<file path="config.mk">
export PLATFORM = ihp-sg13g2
export DESIGN_NAME = iload_server
export DESIGN_NICKNAME = d
export VERILOG_FILES = /design/src/rtl/iload_server.sv
export SDC_FILE = /design/constraint.sdc
export NUM_CORES = 1
export LEC_CHECK = 0
export ABC_CLOCK_PERIOD_IN_PS = 2100
export BUFFER_PORTS_ARGS = -buffer_cell sg13g2_buf_2
export CORE_MARGIN = 22
export CORE_UTILIZATION = 40
export CTS_BUF_LIST = sg13g2_buf_2
export CTS_CLUSTER_DIAMETER = 40
export DETAILED_ROUTE_END_ITERATION = 7
export GPL_TIMING_DRIVEN = 0
export PLACE_DENSITY_LB_ADDON = 0.08
export SLEW_MARGIN = 25
export SYNTH_ARGS = -nofsm -noshare
export SYNTH_HDL_FRONTEND = slang
export SYNTH_SLANG_ARGS = --single-unit
</file>
<file path="constraint.sdc">
create_clock -name CLK -period 2.1 [get_ports CLK]
set_input_delay 0.21 -clock CLK [delete_from_list [all_inputs] [get_ports CLK]]
set_output_delay 0.21 -clock CLK [all_outputs]
set_load 0.05 [all_outputs]
</file>
<file path="src/rtl/iload_server.sv">
// iload_server: round-robin instruction-fetch arbiter in front of a shared single-word RAM read port.
// Per-CPU words are packed CPU i at bits [i*32 +: 32]; ramstate: 0 FREE, 1 BUSY, 2 ACCESS, 3 ERROR.
// Optional one-entry last-fill buffer enabled by defining ILOAD_LFB_EN.
module iload_server #(
    parameter int CPUS = 2
) (
    input  logic                 CLK,
    input  logic                 RST,
    input  logic [CPUS-1:0]      iREN,
    input  logic [CPUS*32-1:0]   iaddr,
    output logic [CPUS-1:0]      iwait,
    output logic [CPUS*32-1:0]   iload,
    input  logic                 dbusy,
    output logic                 ramREN,
    output logic [31:0]          ramaddr,
    input  logic [31:0]          ramload,
    input  logic [1:0]           ramstate
);
    localparam int RR_W = (CPUS > 1) ? $clog2(CPUS) : 1;
    localparam logic [1:0] RAM_ACCESS = 2'd2;

    typedef enum logic {IDLE, REQ} state_t;

    state_t            state, state_next;
    logic [RR_W-1:0]   rr, rr_next;
    logic [RR_W-1:0]   sel, sel_next;
    logic [RR_W-1:0]   pick;
    logic [31:0]       req_addr, req_addr_next;
    logic              found;
    logic [CPUS-1:0]   grant;
    logic [31:0]       grant_data;
    logic [31:0]       addr_w [CPUS];
    logic [2*CPUS-1:0] dbl;
    logic [CPUS-1:0]   rot;
    logic              lfb_hit;
    logic [31:0]       lfb_word;

    function automatic logic [RR_W-1:0] wrap_add(input logic [RR_W-1:0] v, input int k);
        int t;
        t = int'(v) + k;
        if (t >= CPUS) t = t - CPUS;
        return RR_W'(t);
    endfunction

    for (genvar i = 0; i < CPUS; i++) begin : g_cpu
        assign addr_w[i]          = iaddr[i*32 +: 32];
        assign iwait[i]           = ~grant[i];
        assign iload[i*32 +: 32]  = grant[i] ? grant_data : 32'h0;
    end

    // Rotate the request vector so bit 0 is the CPU at rr; lowest set bit wins.
    always_comb begin
        dbl   = {iREN, iREN} >> rr;
        rot   = dbl[CPUS-1:0];
        found = |rot;
        pick  = '0;
        for (int k = CPUS - 1; k >= 0; k--) begin
            if (rot[k]) pick = wrap_add(rr, k);
        end
    end

`ifdef ILOAD_LFB_EN
    logic        lfb_valid;
    logic [31:0] lfb_addr;
    logic [31:0] lfb_data;

    assign lfb_hit  = found && lfb_valid && (addr_w[pick] == lfb_addr);
    assign lfb_word = lfb_data;

    always_ff @(posedge CLK) begin
        if (RST) begin
            lfb_valid <= 1'b0;
            lfb_addr  <= '0;
            lfb_data  <= '0;
        end else if (state == REQ && |grant) begin
            lfb_valid <= 1'b1;
            lfb_addr  <= req_addr;
            lfb_data  <= ramload;
        end
    end
`else
    assign lfb_hit  = 1'b0;
    assign lfb_word = '0;
`endif

    always_comb begin
        state_next    = state;
        rr_next       = rr;
        sel_next      = sel;
        req_addr_next = req_addr;
        grant         = '0;
        grant_data    = '0;
        ramREN        = 1'b0;
        ramaddr       = '0;
        case (state)
            IDLE: begin
                if (lfb_hit) begin
                    grant[pick] = 1'b1;
                    grant_data  = lfb_word;
                    rr_next     = wrap_add(pick, 1);
                end else if (found) begin
                    sel_next      = pick;
                    req_addr_next = addr_w[pick];
                    state_next    = REQ;
                end
            end
            REQ: begin
                // A dropped request or a redirected address abandons the read outright.
                if (!iREN[sel] || addr_w[sel] != req_addr) begin
                    state_next = IDLE;
                end else if (!dbusy) begin
                    ramREN  = 1'b1;
                    ramaddr = req_addr;
                    if (ramstate == RAM_ACCESS) begin
                        grant[sel] = 1'b1;
                        grant_data = ramload;
                        rr_next    = wrap_add(sel, 1);
                        state_next = IDLE;
                    end
                end
            end
            default: state_next = IDLE;
        endcase
        if (RST) begin
            grant      = '0;
            grant_data = '0;
            ramREN     = 1'b0;
            ramaddr    = '0;
        end
    end

    always_ff @(posedge CLK) begin
        if (RST) begin
            state    <= IDLE;
            rr       <= '0;
            sel      <= '0;
            req_addr <= '0;
        end else begin
            state    <= state_next;
            rr       <= rr_next;
            sel      <= sel_next;
            req_addr <= req_addr_next;
        end
    end
endmodule

</file>
Word-level counts from Yosys, hierarchy flattened
Index checks and enable logic that the tools add are counted.
{"block": "word_totals", "out_inout_bits": 99, "rom_bits": 0, "latch_bits": 0, "in_bits": 103, "mem_count": 0, "ff_bits": 35, "ram_bits": 0, "wordCells": 77}
{"block": "op_classes", "multipliers": 0, "n_bitwise": 5, "n_addsub": 5, "n_lt_le_gt_ge": 7, "shifts": 1, "reduce_logical": 6, "n_div": 0, "n_mux": 44, "eq_ne": 5}
{"cell": "32-bit two-way mux", "n": 16}
{"cell": "32-bit case mux with 2 select lines", "n": 1}
{"cell": "32-bit != test", "n": 1}
{"cell": "1-bit two-way mux", "n": 20}
{"cell": "2-bit greater-or-equal comparator (second input constant)", "n": 4}
{"cell": "2-bit two-way mux", "n": 4}
{"cell": "1-bit by 1-bit adder with 2-bit output (second input constant)", "n": 2}
{"cell": "2-bit != test (second input constant)", "n": 2}
{"cell": "1-bit inverter with 2-bit output", "n": 2}
{"cell": "2-bit case mux with 2 select lines", "n": 1}
{"cell": "4-bit AND reduction", "n": 1}
{"cell": "4-bit by 1-bit >> shifter with 2-bit output", "n": 1}
{"cell": "1-bit inverter", "n": 3}
{"cell": "1-bit subtractor (second input constant)", "n": 3}
{"cell": "2-bit == test (second input constant)", "n": 1}
{"cell": "1-bit by 2-bit greater-or-equal comparator with 1-bit output (second input constant)", "n": 1}
{"cell": "1-bit by 2-bit < comparator with 1-bit output (second input constant)", "n": 1}
{"cell": "2-bit by 1-bit != test with 1-bit output (second input constant)", "n": 1}
{"cell": "1-bit case mux with 2 select lines", "n": 1}
{"cell": "2-bit AND reduction", "n": 1}
{"cell": "2-bit OR reduction", "n": 1}
{"cell": "1-bit demux with 1-bit select", "n": 1}
{"cell": "1-bit greater-or-equal comparator (second input constant)", "n": 1}
{"cell": "1-bit logical AND", "n": 1}
{"cell": "2 further kinds", "n": 2}

Logic depth before layout (Yosys ltp)
Gate-level depths: netlist of the first run.
{"block": "depth", "word_depth": 10, "ltp_mapped": 12}

Worst setup path after synthesis of the first run
OpenSTA, ideal clock, no wires.
{"block": "synth_path", "kind": "register to output", "startpoint": "register sel", "endpoint": "output port iload[47]", "path_buffers": 5, "stages_incl_launch_ff": 13, "arrival_ns": 1.835, "slack_ns": 0.055, "path_cell_list": "dfrbpq_1 buf_4 buf_8 mux2_1 xor2_1 nor4_1 nand4_1 or4_1 buf_2 nor4_2 buf_8 buf_8 and3_1"}
{"block": "synth_via", "elab_chain_cells": 10}
{"item": "from (decl)", "line_no": "26", "rtl": "logic [RR_W-1:0] sel, sel_next;"}
{"item": "from (signal assigned)", "line_no": "141", "rtl": "sel <= sel_next;"}
{"item": "1-bit inverter with 2-bit output (not written as such) (tied with other cells)", "line_no": "109", "rtl": "if (!iREN[sel] || addr_w[sel] != req_addr) begin"}
{"item": "32-bit two-way mux (not written as such) / 1-bit logical AND (equally long branches)", "line_no": "109, 115"}
{"item": "32-bit two-way mux (not written as such) / 1-bit two-way mux (equally long branches)", "line_no": "109, 115"}
{"item": "32-bit two-way mux (not written as such) / 1-bit demux with 1-bit select (equally long branches)", "line_no": "109, 115"}
{"item": "32-bit != test / 2-bit two-way mux (equally long branches)", "line_no": "109, 114"}
{"item": "1-bit logical OR / 2-bit two-way mux (equally long branches)", "line_no": "109, 111"}
{"item": "32-bit two-way mux / 2-bit two-way mux (equally long branches)", "line_no": "109"}
{"item": "32-bit case mux with 2 select lines / 2-bit case mux with 2 select lines (equally long branches)", "line_no": "95", "rtl": "case (state)"}
{"item": "32-bit two-way mux / 2-bit two-way mux (equally long branches)", "line_no": "124", "rtl": "if (RST) begin"}
{"item": "32-bit two-way mux (*)", "line_no": "48", "rtl": "assign iload[i*32 +: 32] = grant[i] ? grant_data : 32'h0;"}
{"item": "to (decl)", "line_no": "12", "rtl": "output logic [CPUS*32-1:0] iload,"}
Mark *: on every way between the ends. The rest lies on a longest branch, timed or not. The select of a mux whose other input is x is not followed.

Final worst setup path of the first run
{"block": "layout_path", "startpoint": "register sel", "endpoint": "output port iload[48]"}
The elaborated chain is that of the path after synthesis.

==> impl_metrics.env, run 1 <==
export IMPL_status="complete, but fails checks"
export IMPL_failed_checks="setup timing"
export IMPL_tap_cells=0
export IMPL_hold_path_class="in -> reg"
export IMPL_rsz0062_at_grt="yes"
export IMPL_final_max_slew_violation_count=0
export IMPL_timing_critical_path_required_ns=1.89
export IMPL_grt_overflow=0
export IMPL_cp_arrival_ns=2.39
export IMPL_hold_end="req_addr[1]"
export IMPL_synth_largest_area_cell="dfrbpq_1"
export IMPL_slowest_delay_ns=0.26
export IMPL_drt_wirelength_per_cell_um=30.90
export IMPL_layout_filler_cells=654
export IMPL_cts_made_buffers=9
export IMPL_leakage_nw=379.7
export IMPL_clock_latency_ns=0.26
export IMPL_cpMaxStageDelayCell="or4_1"
export IMPL_place_gp_congestion=0.5834
export IMPL_drv_fanout=0
export IMPL_multi_input_area_um2=4086
export IMPL_regToRegStartpoint="sel"
export IMPL_crit_chain="buf_8 -> buf_16 -> mux2_1 -> xor2_1 -> nor4_2 -> nand4_1 -> buf_1 -> or4_1 -> nor4_2 -> buf_2 -> buf_16 -> buf_16 -> buf_16 -> and3_1 -> buf_8"
export IMPL_detail_route_wirelength_um=24380
export IMPL_clk_pin_slew_ns=0.07
export IMPL_diodes=0
export IMPL_grt_max_degree=9
export IMPL_initial_utilization_pct=41.39
export IMPL_hpwl_um=17700
export IMPL_num_rows=32
export IMPL_grt_pass1_vias=4430
export IMPL_cpMostUsedCell="buf_16"
export IMPL_slew_limit_headroom_pct=88.19
export IMPL_synth_area_top_cells="dfrbpq_1, mux2_1, and2_1, nor2_1, and3_1"
export IMPL_period_needed_ns=2.602
export IMPL_drt_first_iter_violations=270
export IMPL_dieArea_um2=28560
export IMPL_clock_path_buffers=2
export IMPL_finalCritPeriodShare_pct=123.9
export IMPL_synth_warnings=1
export IMPL_synthDominantCellAreaShare_pct=27.44
export IMPL_drc=0
export IMPL_hold_viol_final=0
export IMPL_p_total_w=0.001713
export IMPL_postLayoutCoreUtil_pct=75.38
export IMPL_power_density_nw_per_um2=150.5
export IMPL_synthFlopType="dfrbpq_1"
export IMPL_io_pins=202
export IMPL_nNetsFinal=889
export IMPL_numPortBuffers=200
export IMPL_hold_depth=2
export IMPL_worstSetupEndpointType="primary output"
export IMPL_reg2reg_to="rr"
export IMPL_worst_pin_slew_ns=0.2961
export IMPL_cts_sinks=35
export IMPL_worst_path_max_fanout=8
export IMPL_track_usage_pct=11.08
export IMPL_tns_ns=-41.26
export IMPL_synth_commonest_cells="nor2_1, and2_1, mux2_1, dfrbpq_1"
export IMPL_cp_start_kind="flip-flop"
export IMPL_max_freq_mhz=384.3
export IMPL_root_buffer="buf_2"
export IMPL_ir_drop_v=0.005217
export IMPL_via_per_inst=5.597
export IMPL_die_h_um=169.0
export IMPL_grt_first_pass_wirelength_um=34600
export IMPL_hp_start="RST"
export IMPL_layout_setup_ws_ns=-0.5024
export IMPL_finalSetupViolCount=100
export IMPL_drive_gt1_share_pct=34.60
export IMPL_skew_ns=0.008894
export IMPL_ys_seq_area_share_pct=27.44
export IMPL_cts_tree="built"
export IMPL_via_count=4416
export IMPL_cp_top_family="simple AND/OR/NAND/NOR gates"
export IMPL_critical_path_class="reg -> out"
export IMPL_r2r_slack_ns=-0.44
export IMPL_synth_area_um2=6249
export IMPL_drv_cap=0
export IMPL_ys_types=31
export IMPL_synthCells=447
export IMPL_synth_area_per_cell_um2=13.98
export IMPL_cp_num_buf_inv=8
export IMPL_h_tree_depth=3
export IMPL_synth_seq_cells=35
export IMPL_seqCellArea_um2=1716
export IMPL_die_w_um=169.0
export IMPL_antenna_found_initial=0
export IMPL_ant_nets=0
export IMPL_area_delta_synth_final_pct=82.11
export IMPL_cp_depth=15
export IMPL_reg2reg_depth=23
export IMPL_coreArea_um2=15100
export IMPL_yosysMostFrequentCell="nor2_1"
export IMPL_drt_first_pass_iters=4
how the worst max path moves through the flow:
stage / from / end / slack [ns]
2_1_floorplan: sel / iload[47] / 0.06
3_3_place_gp: sel / ramaddr[6] / -0.27
3_5_place_dp: sel / iload[50] / -1.02
4_1_cts: sel / iload[47] / -0.40
5_1_grt: sel / iload[48] / -0.63
6_report: sel / iload[48] / -0.50
area by class of cell:
type / count / share of cell area (%)
flip-flops and latches: 35 / 15.08
clock buffers: 9 / 0.7175
inverters: 13 / 0.6218
tie cells: 35 / 2.232
multi-input cells: 360 / 35.91
clock inverters: 5 / 0.2392
plain buffers: 33 / 4.177
repair buffers: 299 / 41.02
repair_timing:
item,in CTS,in global routing
setup endpoints to repair,100,100
setup buffers,70,15
pin swaps,37,23
gates resized for setup,269,32
hold buffers,0,0
flip-flops by register name (all words and copies together), names as in the netlist:
register and flops:
state 1, sel 1, req_addr 32, rr 1
cells by family after synthesis:
| group | Yosys count | share of synthesized area (%) |
|---|---|---|
| multiplexers | 64 | 18.58 |
| buffers and inverters | 51 | 7.869 |
| AND/OR/NAND/NOR | 259 | 38.33 |
| other | 1 | 0.1161 |
| flip-flops | 35 | 27.44 |
| AO/OA/AOI/OAI | 14 | 2.322 |
| XOR/XNOR | 23 | 5.343 |
cell usage in the layout, fill, tap and decap left out, drive strengths merged:
cell type / instances
a21o: 1
a21oi: 6
a221oi: 2
a22oi: 2
and2: 64
and3: 32
buf: 341
dfrbpq: 35
inv: 18
mux2: 64
nand2: 4
nand2b: 3
nand3: 3
nand4: 7
nor2: 68
nor2b: 32
nor3: 33
nor4: 3
o21ai: 3
or2: 6
or3: 1
or4: 3
tiehi: 35
xnor2: 20
xor2: 3
metal layers:
layer | part of all wire, % | wire [um] | GRT usage (%) | vias to the layer above
Metal5 | 0.012 | 3 | 0 | -
Metal4 | 4.8 | 1176 | 1.063 | 2
Metal3 | 41 | 9881 | 16.04 | 155
Metal2 | 55 | 13320 | 28.87 | 2101
Metal1 | - | - | - | 2158
metrics by stage:
stage | worst slack [ns] | std cells | instance area [um^2] | hold slack, ns
floorplan | 0.05548 | 481 | 6496 | 0.2821
global placement | -0.2718 | 681 | 8310 | 0.3110
detailed placement | -1.024 | 715 | 8557 | 0.3148
CTS | -0.4027 | 779 | 11070 | 0.09364
global route | -0.6306 | 789 | 11380 | 0.08560
finish | -0.5024 | 789 | 11380 | 0.08892
power by group:
group	switching [W]	internal, W
combinational	0.000212	0.000227
sequential	0.0000357	0.000964
clock	0.000181	0.0000919
(Power assumes the default switching activity.)
==> inputs of run 2 (changes only) <==
--- a/config.mk
+++ b/config.mk
@@ -5,7 +5,7 @@
 export SDC_FILE = /design/constraint.sdc
 export NUM_CORES = 1
 export LEC_CHECK = 0
-export ABC_CLOCK_PERIOD_IN_PS = 2100
+export ABC_CLOCK_PERIOD_IN_PS = 2700
 export BUFFER_PORTS_ARGS = -buffer_cell sg13g2_buf_2
 export CORE_MARGIN = 22
 export CORE_UTILIZATION = 40
@@ -18,3 +18,4 @@
 export SYNTH_ARGS = -nofsm -noshare
 export SYNTH_HDL_FRONTEND = slang
 export SYNTH_SLANG_ARGS = --single-unit
+export TNS_END_PERCENT = 20
==> constraint.sdc (replaced) <==
create_clock -name CLK -period 2.7 [get_ports CLK]
set_input_delay 0.27 -clock CLK [delete_from_list [all_inputs] [get_ports CLK]]
set_output_delay 0.27 -clock CLK [all_outputs]
set_load 0.05 [all_outputs]
==> impl_metrics.env, run 2 (synthesized netlist as in run 1, its figures left out) <==
export IMPL_postLayoutCoreUtil_pct=68.33
export IMPL_timing_critical_path_required_ns=2.43
export IMPL_antenna_found_initial=0
export IMPL_track_usage_pct=10.48
export IMPL_registers_top_by_ff_count="req_addr"
export IMPL_clk_pin_slew_ns=0.07
export IMPL_largest_register_ffs=32
export IMPL_grt_first_pass_wirelength_um=32930
export IMPL_drt_first_iter_violations=233
export IMPL_coreArea_um2=15100
export IMPL_hold_path_class="in -> reg"
export IMPL_cpMaxStageDelayCell="or4_1"
export IMPL_final_cell_mix="buf_2, buf_1, nor2_1"
export IMPL_worstSetupEndpointType="primary output"
export IMPL_cpMostUsedCell="buf_16"
export IMPL_slowest_delay_ns=0.28
export IMPL_final_common_cell="buf_2"
export IMPL_leakage_nw=397.5
export IMPL_die_w_um=169.0
export IMPL_power_density_nw_per_um2=128.6
export IMPL_via_per_inst=5.462
export IMPL_rsz0062_at_grt="yes"
export IMPL_cp_arrival_ns=2.41
export IMPL_grt_overflow=0
export IMPL_skew_ns=0.008988
export IMPL_finalCritPeriodShare_pct=99.19
export IMPL_place_gp_congestion=0.5834
export IMPL_crit_chain="buf_8 -> buf_8 -> buf_16 -> buf_2 -> mux2_1 -> a22oi_1 -> nand4_1 -> buf_1 -> or4_1 -> nor4_2 -> buf_2 -> buf_16 -> buf_16 -> buf_16 -> and3_1 -> buf_8"
export IMPL_drv_fanout=0
export IMPL_initial_utilization_pct=41.39
export IMPL_drv_cap=0
export IMPL_numPortBuffers=200
export IMPL_status="finished clean"
export IMPL_cp_top_family="buffers and inverters"
export IMPL_place_area_um2=8557
export IMPL_worst_pin_slew_ns=0.3050
export IMPL_ant_nets=0
export IMPL_io_pins=202
export IMPL_ir_drop_v=0.003258
export IMPL_diodes=0
export IMPL_grt_pass1_vias=4435
export IMPL_drive_gt1_share_pct=32.18
export IMPL_root_buffer="buf_2"
export IMPL_layout_filler_cells=767
export IMPL_drt_first_pass_iters=4
export IMPL_slew_limit_headroom_pct=87.84
export IMPL_num_rows=32
export IMPL_critical_path_class="reg -> out"
export IMPL_fin_area_um2=10310
export IMPL_cts_sinks=35
export IMPL_drc=0
export IMPL_cp_start_kind="flip-flop"
export IMPL_h_tree_depth=3
export IMPL_cts_made_buffers=9
export IMPL_via_count=4277
export IMPL_cts_tree="built"
export IMPL_hold_viol_final=0
export IMPL_nNetsFinal=883
export IMPL_finalSetupViolCount=0
export IMPL_grt_max_degree=9
export IMPL_worst_path_max_fanout=8
export IMPL_tap_cells=0
export IMPL_die_h_um=169.0
export IMPL_dieArea_um2=28560
export IMPL_final_max_slew_violation_count=0
export IMPL_detail_route_wirelength_um=23150
export IMPL_hpwl_um=17700
export IMPL_max_freq_mhz=373.4
export IMPL_clock_path_buffers=2
export IMPL_area_delta_synth_final_pct=65.07
export IMPL_drt_wirelength_per_cell_um=29.57
export IMPL_cp_num_buf_inv=10
export IMPL_period_needed_ns=2.678
export IMPL_clock_latency_ns=0.26
run 2: cell count changes in the layout (fill, tap and decap cells not counted), moves of 3 or more:
cell,previous run,this run
buf_8,112,56
and2_1,54,63
buf_2,122,154
and2_2,10,1
buf_4,2,25
buf_16,18,10
buf_1,87,90
run 2: path summary, 6_finish.rpt:
path / slack, ns / from / depth (start not counted) / end
worst max-delay path: 0.02 / sel / 16 / iload[54]
worst min register to register: 0.33 / rr / 2 / rr
worst min-delay path: 0.15 / RST / 2 / req_addr[1]
worst max register to register: 0.15 / sel / 23 / rr
run 2: metal layers:
metal	vias up	share of wire (%)	GRT usage [%]	wire length, um
Metal4	4	4.1	1.317	945
Metal2	2013	54	26.29	12510
Metal5	-	0.22	0	51
Metal1	2145	-	-	-
Metal3	115	42	15.73	9646
run 2: worst reg2reg max path, stage by stage (launching register included):
cell	delay, ns
dfrbpq_2	0.22
buf_8	0.09
buf_1	0.07
buf_4	0.10
buf_4	0.13
mux2_1	0.14
nand4_1	0.21
buf_1	0.13
buf_1	0.08
buf_1	0.07
buf_1	0.06
buf_1	0.07
buf_1	0.08
buf_1	0.07
buf_1	0.06
buf_1	0.07
buf_1	0.06
buf_1	0.07
buf_1	0.07
buf_1	0.08
buf_2	0.08
or4_1	0.20
or4_1	0.17
a21oi_1	0.06
run 2: report_power, final:
group          total, W  switching (W)  internal [W]
clock network  0.000210       0.000138     0.0000715
logic          0.000340       0.000163      0.000176
registers      0.000777      0.0000271      0.000750
run 2: what timing repair did:
item | CTS | global route
hold buffers | 0 | 0
gates resized for setup | 73 | 97
setup endpoints to repair | 99 | 88
setup buffers | 62 | 14
pin swaps | 14 | 25
run 2: area by class of cell:
| type | count | area, um^2 | share of cell area [%] |
|---|---|---|---|
| Buffer | 34 | 431.8 | 4.186 |
| Clock buffer | 9 | 81.65 | 0.7916 |
| Clock inverter | 5 | 27.22 | 0.2639 |
| Inverter | 13 | 70.76 | 0.6860 |
| Multi-Input combinational cell | 360 | 4059 | 39.35 |
| Sequential cell | 35 | 1716 | 16.64 |
| Tie cell | 35 | 254.0 | 2.463 |
| Timing Repair Buffer | 292 | 3674 | 35.62 |
run 2: per-stage QoR:
step | cells | worst slack (ns) | hold WS [ns] | setup TNS [ns] | power (W)
floorplan | 481 | 0.5955 | 0.2821 | 0 | 0.0009685
global placement | 681 | 0.2682 | 0.3110 | 0 | 0.001074
detailed placement | 715 | -0.4837 | 0.3148 | -22.76 | 0.001092
CTS | 787 | -0.02788 | 0.1536 | -0.03053 | 0.001313
global route | 783 | -0.1176 | 0.1329 | -3.719 | 0.001384
finish | 783 | 0.02176 | 0.1510 | 0 | 0.001327
==> inputs of run 3 (changes only) <==
--- a/config.mk
+++ b/config.mk
@@ -13,6 +13,7 @@
 export CTS_CLUSTER_DIAMETER = 40
 export DETAILED_ROUTE_END_ITERATION = 7
 export GPL_TIMING_DRIVEN = 0
+export MAX_ROUTING_LAYER = Metal4
 export PLACE_DENSITY_LB_ADDON = 0.08
 export SLEW_MARGIN = 25
 export SYNTH_ARGS = -nofsm -noshare
==> impl_metrics.env, run 3 (synthesized netlist as in run 1, its figures left out) <==
export IMPL_grt_max_degree=9
export IMPL_worstSetupEndpointType="primary output"
export IMPL_cp_start_kind="flip-flop"
export IMPL_wl_metal4_um=1232
export IMPL_drt_first_pass_iters=4
export IMPL_track_usage_pct=14.58
export IMPL_timing_critical_path_required_ns=2.43
export IMPL_leakage_nw=398.2
export IMPL_slew_limit_headroom_pct=88.19
export IMPL_drv_cap=0
export IMPL_antenna_found_initial=0
export IMPL_initial_utilization_pct=41.39
export IMPL_critical_path_class="reg -> out"
export IMPL_cts_made_buffers=9
export IMPL_tap_cells=0
export IMPL_seqCellArea_um2=1716
export IMPL_registers_top_by_ff_count="req_addr"
export IMPL_via_per_inst=5.442
export IMPL_detail_route_wirelength_um=23180
export IMPL_period_needed_ns=2.675
export IMPL_ant_nets=0
export IMPL_area_delta_synth_final_pct=64.98
export IMPL_slowest_delay_ns=0.28
export IMPL_multi_input_area_um2=4059
export IMPL_wl_metal3_um=9597
export IMPL_hold_path_class="in -> reg"
export IMPL_grt_overflow=0
export IMPL_coreArea_um2=15100
export IMPL_grt_pass1_vias=4439
export IMPL_power_density_nw_per_um2=128.8
export IMPL_drc=0
export IMPL_finalCritPeriodShare_pct=99.07
export IMPL_rsz0062_at_grt="yes"
export IMPL_place_gp_congestion=0.7316
export IMPL_layout_filler_cells=766
export IMPL_cts_sinks=35
export IMPL_final_max_slew_violation_count=0
export IMPL_top_layer="Metal4"
export IMPL_postLayoutCoreUtil_pct=68.29
export IMPL_cpMostUsedCell="buf_16"
export IMPL_crit_chain="buf_8 -> buf_8 -> buf_16 -> buf_2 -> mux2_1 -> a22oi_1 -> nand4_1 -> buf_1 -> or4_1 -> nor4_2 -> buf_2 -> buf_16 -> buf_16 -> buf_16 -> and3_1 -> buf_8"
export IMPL_root_buffer="buf_2"
export IMPL_diodes=0
export IMPL_die_h_um=169.0
export IMPL_drt_wirelength_per_cell_um=29.60
export IMPL_clock_path_buffers=2
export IMPL_wl_metal2_um=12350
export IMPL_skew_ns=0.008629
export IMPL_h_tree_depth=3
export IMPL_ir_drop_v=0.003280
export IMPL_drive_gt1_share_pct=32.18
export IMPL_num_rows=32
export IMPL_worst_pin_slew_ns=0.2962
export IMPL_final_common_cell="buf_2"
export IMPL_nNetsFinal=883
export IMPL_clock_latency_ns=0.26
export IMPL_worst_path_max_fanout=8
export IMPL_numPortBuffers=200
export IMPL_hold_viol_final=0
export IMPL_via_count=4261
export IMPL_finalSetupViolCount=0
export IMPL_max_freq_mhz=373.8
export IMPL_dieArea_um2=28560
export IMPL_largest_register_ffs=32
export IMPL_tns_ns=0
export IMPL_die_w_um=169.0
export IMPL_drv_fanout=0
export IMPL_drt_first_iter_violations=236
export IMPL_grt_first_pass_wirelength_um=33050
export IMPL_final_cell_mix="buf_2, buf_1, nor2_1"
export IMPL_cp_num_buf_inv=10
export IMPL_cts_tree="built"
export IMPL_hpwl_um=17700
export IMPL_io_pins=202
export IMPL_status="finished clean"
export IMPL_cpMaxStageDelayCell="or4_1"
export IMPL_clk_pin_slew_ns=0.07
export IMPL_cp_top_family="buffers and inverters"
export IMPL_cp_arrival_ns=2.40
-- run 3: final cells by class --
type / count / share of cell area, %
plain buffers: 34 / 4.189
clock buffers: 9 / 0.7920
clock inverters: 5 / 0.2640
inverters: 13 / 0.6864
multi-input cells: 360 / 39.37
flip-flops and latches: 35 / 16.65
tie cells: 35 / 2.464
repair buffers: 292 / 35.59
-- run 3: repair_timing --
| action | 4_1_cts | 5_1_grt |
|---|---|---|
| cloned | 0 | 0 |
| pin swaps | 14 | 25 |
| hold buffers | 0 | 0 |
| resized for setup | 73 | 96 |
| setup buffers | 62 | 14 |
| hold endpoints to repair | 0 | 0 |
| endpoints found under the setup margin | 99 | 88 |
-- run 3: metrics by stage --
step / hold WS, ns / total power [W] / setup WS, ns / cells / instance area [um^2]
final: 0.1521 / 0.001327 / 0.02511 / 783 / 10310
after global routing: 0.1303 / 0.001385 / -0.1183 / 783 / 10310
after CTS: 0.1536 / 0.001313 / -0.02788 / 787 / 9538
after detailed placement: 0.3148 / 0.001092 / -0.4837 / 715 / 8557
after global placement: 0.3110 / 0.001074 / 0.2682 / 681 / 8310
after floorplan: 0.2821 / 0.0009685 / 0.5955 / 481 / 6496
-- run 3: report_power, final --
group,switching (W),total [W],internal (W)
Sequential,0.0000271,0.000777,0.000750
Clock,0.000139,0.000211,0.0000715
Combinational,0.000163,0.000339,0.000176
-- run 3: layer usage --
layer / vias to the layer above / GRT usage, %
Metal1: 2144 / -
Metal2: 1975 / 26.27
Metal3: 142 / 15.79
Metal4: 0 / 1.317
Metal5: - / -
-- run 3: worst paths after layout --
kind         startpoint     endpoint  slack, ns  depth (start not counted)
max                 sel    iload[54]       0.03                         16
max reg2reg         sel           rr       0.18                         24
min                 RST  req_addr[1]       0.15                          2
min reg2reg          rr           rr       0.34                          2
